## src/rtl/hub75_bcm_scan.sv

```systemverilog
// HUB75 LED panel scan driver: per scan line and bit-plane, shift one row of pixels,
// blank, latch, then light for BASE_ONTIME<<plane cycles (binary-coded modulation).
module hub75_bcm_scan #(
    parameter int COLS        = 64,
    parameter int COLBITS     = 6,
    parameter int SCAN_ROWS   = 32,
    parameter int ROWBITS     = 5,
    parameter int BITDEPTH    = 8,
    parameter int BASE_ONTIME = 8
) (
    input  logic                    clk,
    input  logic                    reset,
    input  logic                    enable,
    output logic                    rd_en,
    output logic [COLBITS-1:0]      rd_col,
    output logic [ROWBITS-1:0]      rd_row,
    input  logic [3*BITDEPTH-1:0]   rd_data1,
    input  logic [3*BITDEPTH-1:0]   rd_data2,
    output logic [ROWBITS-1:0]      led_addr,
    output logic                    led_blank,
    output logic                    led_latch,
    output logic                    led_sclk,
    output logic [2:0]              led_rgb1,
    output logic [2:0]              led_rgb2,
    output logic                    frame_done,
    output logic [2:0]              dbg_state
);

    localparam int SHIFT_LEN = 2 * COLS + 2;
    localparam int SCW       = $clog2(SHIFT_LEN);
    localparam int MAX_ON    = BASE_ONTIME << (BITDEPTH - 1);
    localparam int ONW       = $clog2(MAX_ON + 1);
    localparam int PLW       = (BITDEPTH > 1) ? $clog2(BITDEPTH) : 1;

    typedef enum logic [2:0] {
        IDLE  = 3'd0,
        SHIFT = 3'd1,
        BLANK = 3'd2,
        LATCH = 3'd3,
        SHOW  = 3'd4
    } state_t;

    state_t               state_q;
    logic [SCW-1:0]       shift_cnt_q;
    logic [ONW-1:0]       on_cnt_q;
    logic [PLW-1:0]       plane_q;
    logic [ROWBITS-1:0]   row_q;

    logic                 rd_en_q;
    logic [COLBITS-1:0]   rd_col_q;
    logic [ROWBITS-1:0]   rd_row_q;
    logic [ROWBITS-1:0]   led_addr_q;
    logic                 led_blank_q;
    logic                 led_latch_q;
    logic                 led_sclk_q;
    logic [2:0]           led_rgb1_q;
    logic [2:0]           led_rgb2_q;
    logic                 frame_done_q;

    logic                 last_plane_d;
    logic                 last_row_d;
    logic [PLW-1:0]       next_plane_d;
    logic [ROWBITS-1:0]   next_row_d;
    logic [SCW:0]         cnt_next_d;
    logic [ONW-1:0]       on_len_d;

    // Selects bit 'p' of each of the R, G and B channels packed as {R,G,B}.
    function automatic logic [2:0] plane_bits(input logic [3*BITDEPTH-1:0] px,
                                              input logic [PLW-1:0] p);
        logic [BITDEPTH-1:0] r, g, b;
        r = px[3*BITDEPTH-1:2*BITDEPTH];
        g = px[2*BITDEPTH-1:BITDEPTH];
        b = px[BITDEPTH-1:0];
        return {r[p], g[p], b[p]};
    endfunction

    always_comb begin
        last_plane_d = (plane_q == PLW'(BITDEPTH - 1));
        last_row_d   = (row_q == ROWBITS'(SCAN_ROWS - 1));
        next_plane_d = last_plane_d ? '0 : plane_q + PLW'(1);
        next_row_d   = row_q;
        if (last_plane_d) begin
            next_row_d = last_row_d ? '0 : row_q + ROWBITS'(1);
        end
        cnt_next_d = {1'b0, shift_cnt_q} + (SCW+1)'(1);
        on_len_d   = ONW'(BASE_ONTIME) << plane_q;
    end

    always_ff @(posedge clk) begin
        if (reset) begin
            state_q      <= IDLE;
            shift_cnt_q  <= '0;
            on_cnt_q     <= '0;
            plane_q      <= '0;
            row_q        <= '0;
            rd_en_q      <= 1'b0;
            rd_col_q     <= '0;
            rd_row_q     <= '0;
            led_addr_q   <= '0;
            led_blank_q  <= 1'b1;
            led_latch_q  <= 1'b0;
            led_sclk_q   <= 1'b0;
            led_rgb1_q   <= '0;
            led_rgb2_q   <= '0;
            frame_done_q <= 1'b0;
        end else begin
            frame_done_q <= 1'b0;
            case (state_q)
                IDLE: begin
                    rd_en_q     <= 1'b0;
                    led_sclk_q  <= 1'b0;
                    led_latch_q <= 1'b0;
                    led_blank_q <= 1'b1;
                    if (enable) begin
                        state_q     <= SHIFT;
                        shift_cnt_q <= '0;
                        rd_en_q     <= 1'b1;
                        rd_col_q    <= '0;
                        rd_row_q    <= row_q;
                    end
                end
                SHIFT: begin
                    // Read data for column c lands one cycle after its strobe (odd count).
                    if (shift_cnt_q[0] && shift_cnt_q < SCW'(2 * COLS)) begin
                        led_rgb1_q <= plane_bits(rd_data1, plane_q);
                        led_rgb2_q <= plane_bits(rd_data2, plane_q);
                    end
                    if (shift_cnt_q == SCW'(SHIFT_LEN - 1)) begin
                        state_q    <= BLANK;
                        rd_en_q    <= 1'b0;
                        led_sclk_q <= 1'b0;
                    end else begin
                        shift_cnt_q <= cnt_next_d[SCW-1:0];
                        rd_en_q     <= ~cnt_next_d[0] && (cnt_next_d < (SCW+1)'(2 * COLS));
                        rd_col_q    <= COLBITS'(cnt_next_d >> 1);
                        led_sclk_q  <= cnt_next_d[0] && (cnt_next_d >= (SCW+1)'(3));
                    end
                end
                BLANK: begin
                    state_q     <= LATCH;
                    led_latch_q <= 1'b1;
                    led_sclk_q  <= 1'b0;
                    led_addr_q  <= row_q;
                end
                LATCH: begin
                    state_q      <= SHOW;
                    led_latch_q  <= 1'b0;
                    led_blank_q  <= 1'b0;
                    on_cnt_q     <= on_len_d - ONW'(1);
                    frame_done_q <= (on_len_d == ONW'(1)) && last_plane_d && last_row_d;
                end
                SHOW: begin
                    if (on_cnt_q == '0) begin
                        led_blank_q <= 1'b1;
                        plane_q     <= next_plane_d;
                        row_q       <= next_row_d;
                        if (!(last_plane_d && last_row_d) || enable) begin
                            state_q     <= SHIFT;
                            shift_cnt_q <= '0;
                            rd_en_q     <= 1'b1;
                            rd_col_q    <= '0;
                            rd_row_q    <= next_row_d;
                        end else begin
                            state_q <= IDLE;
                        end
                    end else begin
                        on_cnt_q     <= on_cnt_q - ONW'(1);
                        frame_done_q <= (on_cnt_q == ONW'(1)) && last_plane_d && last_row_d;
                    end
                end
                default: begin
                    state_q     <= IDLE;
                    led_blank_q <= 1'b1;
                end
            endcase
        end
    end

    assign rd_en      = rd_en_q;
    assign rd_col     = rd_col_q;
    assign rd_row     = rd_row_q;
    assign led_addr   = led_addr_q;
    assign led_blank  = led_blank_q;
    assign led_latch  = led_latch_q;
    assign led_sclk   = led_sclk_q;
    assign led_rgb1   = led_rgb1_q;
    assign led_rgb2   = led_rgb2_q;
    assign frame_done = frame_done_q;
    assign dbg_state  = state_q;

endmodule

```

## config.mk

```make
export PLATFORM = ihp-sg13g2
export DESIGN_NAME = hub75_bcm_scan
export DESIGN_NICKNAME = d
export VERILOG_FILES = /design/src/rtl/hub75_bcm_scan.sv
export SDC_FILE = /design/constraint.sdc
export NUM_CORES = 1
export LEC_CHECK = 0
export BUFFER_PORTS_ARGS = -buffer_cell sg13g2_buf_4
export CORE_MARGIN = 20
export CORE_UTILIZATION = 45
export CTS_CLUSTER_DIAMETER = 100
export DETAILED_ROUTE_END_ITERATION = 8
export GPL_ROUTABILITY_DRIVEN = 0
export PLACE_DENSITY = 0.72
export RECOVER_POWER = 50
export SLEW_MARGIN = 20
export SYNTH_ARGS = -nofsm -noshare
export SYNTH_HDL_FRONTEND = slang
export SYNTH_SLANG_ARGS = --single-unit
```

## constraint.sdc

```tcl
create_clock -name clk -period 2.18 [get_ports clk]
set_input_delay 0.436 -clock clk [delete_from_list [all_inputs] [get_ports clk]]
set_output_delay 0.436 -clock clk [all_outputs]
set_load 0.03 [all_outputs]
```

==> flow_summary.ini, run 1 <==
[run_status]
status = complete, no violations

[power]
power.density_nw_per_um2 = 248
vdd_drop_max_v = 0.00359
intPower_mw = 1.51
p_switching_mw = 0.283
pwr-share-seq = 0.716
clkPwrFrac = 0.205
pwr-share-comb = 0.079
leakage_nw = 357
swShare = 0.158

[cells_and_area]
layout-drive-gt1-share = 0.127
final_cell_mix = buf_4, buf_1, dfrbpq_1, tiehi, a21oi_1
insertedDiodeCount = 0
area_delta_synth_final_pct = 22.1
final_common_cell = buf_4
nets = 558

[timing]
grt_setup_unrepaired = false
max_slew.worst_pin.slew_ns = 0.647
drv_fanout = 0
setup_tns_ns = 0
slew_viol_final = 0
slew_headroom = 0.742
fmax_mhz = 602
fin_crit_sh = 0.762
hold_ws_ns = 0.300
setup_ws_ns = 0.518
min_period_ns = 1.66
skew_ns = 0.00601
finalHoldViolations = 0
setup_viol = 0

[routing]
vias = 2965
drt_iter0_markers = 194
drtPass1Iterations = 4
ant_nets = 0
route.detailed.drc = 0
wl_per_cell_um = 23.6
via_per_inst = 5.81
wirelength_um = 12000

[clocking]
cts_setup_buffers = 0
cts_resized = 0
cts_tree = done
htreeDepth = 3
cts_inserted_buffers = 9
cts-root-buf = buf_4
clock_latency_ns = 0.24
hold_buffers = 0
cts_sinks = 51
clk_pin_slew_worst_paths_ns = 0.05
cts_buffer_depth = 2

[synth]
ys_types = 33
synth_warnings = 1
ys_ff_latch = 51
netlist.area_leader.share = 0.423
synth_top_flop_cell = dfrbpq_1
yosysTopAreaCell = dfrbpq_1
synth_compound_area_frac = 0.142
syn-cell-area_um2 = 5900
seq_area_frac_synth = 0.423
synth_comb_area_leader = simple AND/OR/NAND/NOR gates
synth.avg_cell_area_um2 = 15.8
synth_area_leaders = dfrbpq_1, mux4_1, a21oi_1, o21ai_1, xnor2_1
synthCells = 374
synthMuxAreaShare = 0.0774
yosys.area_share.xor_xnor = 0.0443
yosys.area_share.simple = 0.238

[global_route]
grt_max_degree = 9
grt_pass1_wl_um = 19000
grt_usage = 0.0693
grt_pass1_vias = 2956
overflow = 0
antenna_found_initial = 0

[placed_design]
place.port_buffers = 80
hpwlAfterDp_um = 9830
pre_cts_ws_ns = 0.713

[floorplan]
row_count = 29
core-area_um2 = 12500
pin_count = 81
die_h_um = 155
fp.dieArea_um2 = 23900
fp.dieW_um = 155
n_tap_cell = 0
initial_core_util = 0.471

[worst_setup_path]
critPathKind = reg2reg
arrival_ns = 1.76
cp-end-kind = flip-flop
start_kind = flip-flop
cp_data_required_time_ns = 2.28
cp_max_fo = 8

[min_path]
hold_class = reg2reg

[run]
timing.max_cap.violations = 0
## metal layers
layer   up-vias  GRT usage  routed length [um]
Metal1     1586          -                   -
Metal2     1319      0.170                6020
Metal5        -          0                   0
Metal3       60      0.114                5760
Metal4        0          0                 267
## state kept, by name (all words and copies together) (netlist names), 5 cells and up
register and flops:
rd_row 5, on_cnt_q 11, shift_cnt_q 8, led_addr 5
row_q 5
## cell usage after synthesis, types with 5 or more instances
| cell | n |
|---|---|
| and2_1 | 8 |
| a221oi_1 | 7 |
| buf_2 | 5 |
| mux4_1 | 12 |
| nor2b_1 | 8 |
| a21oi_1 | 38 |
| o21ai_1 | 37 |
| nand4_1 | 5 |
| nor2_1 | 33 |
| inv_1 | 19 |
| nand3_1 | 12 |
| nor4_1 | 11 |
| nor3_1 | 17 |
| nand2_1 | 32 |
| buf_1 | 25 |
| xnor2_1 | 17 |
| dfrbpq_1 | 51 |
| nand2b_1 | 7 |
## stage by stage
step	instances	total power [mW]	utilization	instance area, um^2
3_5_place_dp	496	1.45	0.581	7280
5_1_grt	510	1.85	0.576	7210
4_1_cts	510	1.81	0.594	7440
3_3_place_gp	496	1.45	0.581	7280
6_report	510	1.79	0.576	7210
2_1_floorplan	424	1.37	-	6270
## kinds of logic (layout without fill, tap and decap cells)
kind of cell / count (synthesis) / count (layout)
mux: 12 / 12
flops: 51 / 51
xor+xnor: 18 / 18
other cells: 1 / 51
compound gates: 87 / 87
buf+inv: 52 / 138
simple gates: 153 / 153
## cell type report
class / count / area, um^2
tie: 51 / 370
sequential: 51 / 2500
fill: 730 / 5310
multi-input combinational: 270 / 2940
inverter: 19 / 103
clock buffer: 9 / 131
clock inverter: 5 / 27.2
timing repair buffer: 105 / 1130
## critical path, cell delays in order, from the launching register on
cell	delay, ns
dfrbpq_1	0.24
or4_1	0.33
nor3_1	0.34
o21ai_1	0.31
buf_1	0.16
a221oi_1	0.14
## power by group through the flow
stage / sequential (mW) / combinational [mW] / clock, mW
3_3_place_gp: 1.30 / 0.147 / 0
4_1_cts: 1.28 / 0.149 / 0.383
5_1_grt: 1.28 / 0.156 / 0.414
2_1_floorplan: 1.31 / 0.0632 / 0
6_report: 1.28 / 0.142 / 0.367
3_5_place_dp: 1.30 / 0.149 / 0
## final timing paths
path / startpoint / to / slack (ns) / depth (start not counted)
worst max-delay path: on_cnt_q[7] / on_cnt_q[4] / 0.52 / 5
worst min-delay path: led_addr[4] / led_addr[4] / 0.30 / 2
worst max register to register: on_cnt_q[7] / on_cnt_q[4] / 0.52 / 5
worst min register to register: led_addr[4] / led_addr[4] / 0.30 / 2
Power figures use the tool's default switching activity.
==> run 2: changes to the inputs <==
- PLACE_DENSITY: 0.72 -> 0.75
- clock period: 2.18 -> 1.5 ns (I/O delays scaled with it)
==> flow_summary.ini, run 2 (same netlist as run 1, synthesis figures left out) <==
[run_status]
status = complete, no violations

[clocking]
cts_inserted_buffers = 9
hold_buffers = 0
cts_sinks = 51
clk_pin_slew_worst_paths_ns = 0.05
cts-root-buf = buf_4
cts_buffer_depth = 2
cts_tree = done
htreeDepth = 3
clock_latency_ns = 0.24

[global_route]
antenna_found_initial = 0
grt_usage = 0.0717
overflow = 0
grt_pass1_wl_um = 19600
grt_pass1_vias = 3102
grt_max_degree = 9

[routing]
drtPass1Iterations = 4
drt_iter0_markers = 242
wl_metal2_um = 6110
via_per_inst = 5.68
ant_nets = 0
dr_wl_metal3_um = 5800
metal4WireLength_um = 388
wl_per_cell_um = 23.4
wirelength_um = 12300
route.detailed.drc = 0
vias = 2989

[cells_and_area]
final_common_cell = buf_1
nets = 574
top_regs = on_cnt_q: 11 flops, shift_cnt_q: 8 flops
layout-drive-gt1-share = 0.127
top_register = on_cnt_q
insertedDiodeCount = 0
utilization = 0.587
area_delta_synth_final_pct = 24.4
final_cell_mix = buf_1, buf_4, dfrbpq_1, tiehi, a21oi_1
num-fill-cells = 699
largest_reg_flops = 11

[timing]
drv_fanout = 0
grt_setup_unrepaired = false
setup_tns_ns = 0
skew_ns = 0.0101
slew_viol_final = 0
max_slew.worst_pin.slew_ns = 0.384
setup_viol = 0
fin_crit_sh = 0.922
slew_headroom = 0.847
min_period_ns = 1.38
finalHoldViolations = 0
fmax_mhz = 723

[worst_setup_path]
crit_buf_inv = 0
critPathKind = reg2reg
slowest_stage = or4_1
cp_max_fo = 6
cp-end-kind = flip-flop
start_kind = flip-flop
cp_data_required_time_ns = 1.62
r2r_cells = 5
crit_family = compound AO/OA/AOI/OAI gates
rrSetupSlack_ns = 0.12
path_common_cell = o21ai_1
cp_num_cells = 5
max_stage_delay_ns = 0.30
crit_chain = or4_1 > nor3_2 > o21ai_1 > o21ai_1 > o21ai_1
arrival_ns = 1.50

[power]
p_total_mw = 2.60
swShare = 0.158
pwr-share-comb = 0.080
p_switching_mw = 0.410
pwr-share-seq = 0.716
clkPwrFrac = 0.204
power.density_nw_per_um2 = 354
intPower_mw = 2.19
leakage_nw = 355
vdd_drop_max_v = 0.00400

[min_path]
hold_class = reg2reg
hold_depth = 2

[floorplan]
fp.dieW_um = 155
n_tap_cell = 0
initial_core_util = 0.471
die_h_um = 155
pin_count = 81
core-area_um2 = 12500
row_count = 29
fp.dieArea_um2 = 23900

[run]
timing.max_cap.violations = 0

[placed_design]
place.port_buffers = 80
hpwlAfterDp_um = 10100
[run 2: worst paths after layout]
kind	from	end
setup / recovery	on_cnt_q[7]	shift_cnt_q[6]
hold / removal	led_addr[3]	led_addr[3]
setup reg to reg	on_cnt_q[7]	shift_cnt_q[6]
hold reg to reg	led_addr[3]	led_addr[3]
[run 2: area by class of cell]
class | count | area (um^2) | share of cell area
Clock inverter | 5 | 27.2 | 0.00370
Inverter | 19 | 103 | 0.0141
Multi-Input combinational cell | 270 | 2970 | 0.405
Tie cell | 51 | 370 | 0.0504
Sequential cell | 51 | 2500 | 0.340
Timing Repair Buffer | 121 | 1240 | 0.169
Clock buffer | 9 | 131 | 0.0178
[run 2: power by group through the flow]
stage | clock network (mW) | logic (mW) | registers [mW]
5_1_grt | 0.602 | 0.229 | 1.86
2_1_floorplan | 0 | 0.0919 | 1.90
6_report | 0.531 | 0.209 | 1.86
3_5_place_dp | 0 | 0.218 | 1.89
4_1_cts | 0.548 | 0.219 | 1.86
3_3_place_gp | 0 | 0.215 | 1.89
[run 2: worst min-delay path, cell delays in order (launching register included)]
cell	delay [ns]
dfrbpq_1	0.18
nand2_1	0.03
a21oi_1	0.05
[run 2: per-stage QoR]
step / instances / area [um^2] / setup slack [ns] / hold WS (ns)
6_report: 526 / 7350 / 0.117 / 0.297
5_1_grt: 526 / 7350 / 0.0382 / 0.311
4_1_cts: 524 / 7540 / 0.0892 / 0.306
3_5_place_dp: 510 / 7380 / 0.111 / 0.293
3_3_place_gp: 510 / 7380 / 0.139 / 0.281
2_1_floorplan: 424 / 6270 / 0.306 / 0.262
[run 2: repair_timing]
item,in CTS,in global routing
setup buffers,0,2
setup endpoints to repair,0,7
gates resized for setup,0,1
[run 2: layer usage]
layer / track usage / vias up / part of all wire
Metal5: 0 / - / 0
Metal3: 0.119 / 74 / 0.47
Metal2: 0.175 / 1299 / 0.50
Metal4: 0 / 0 / 0.032
Metal1: - / 1616 / -
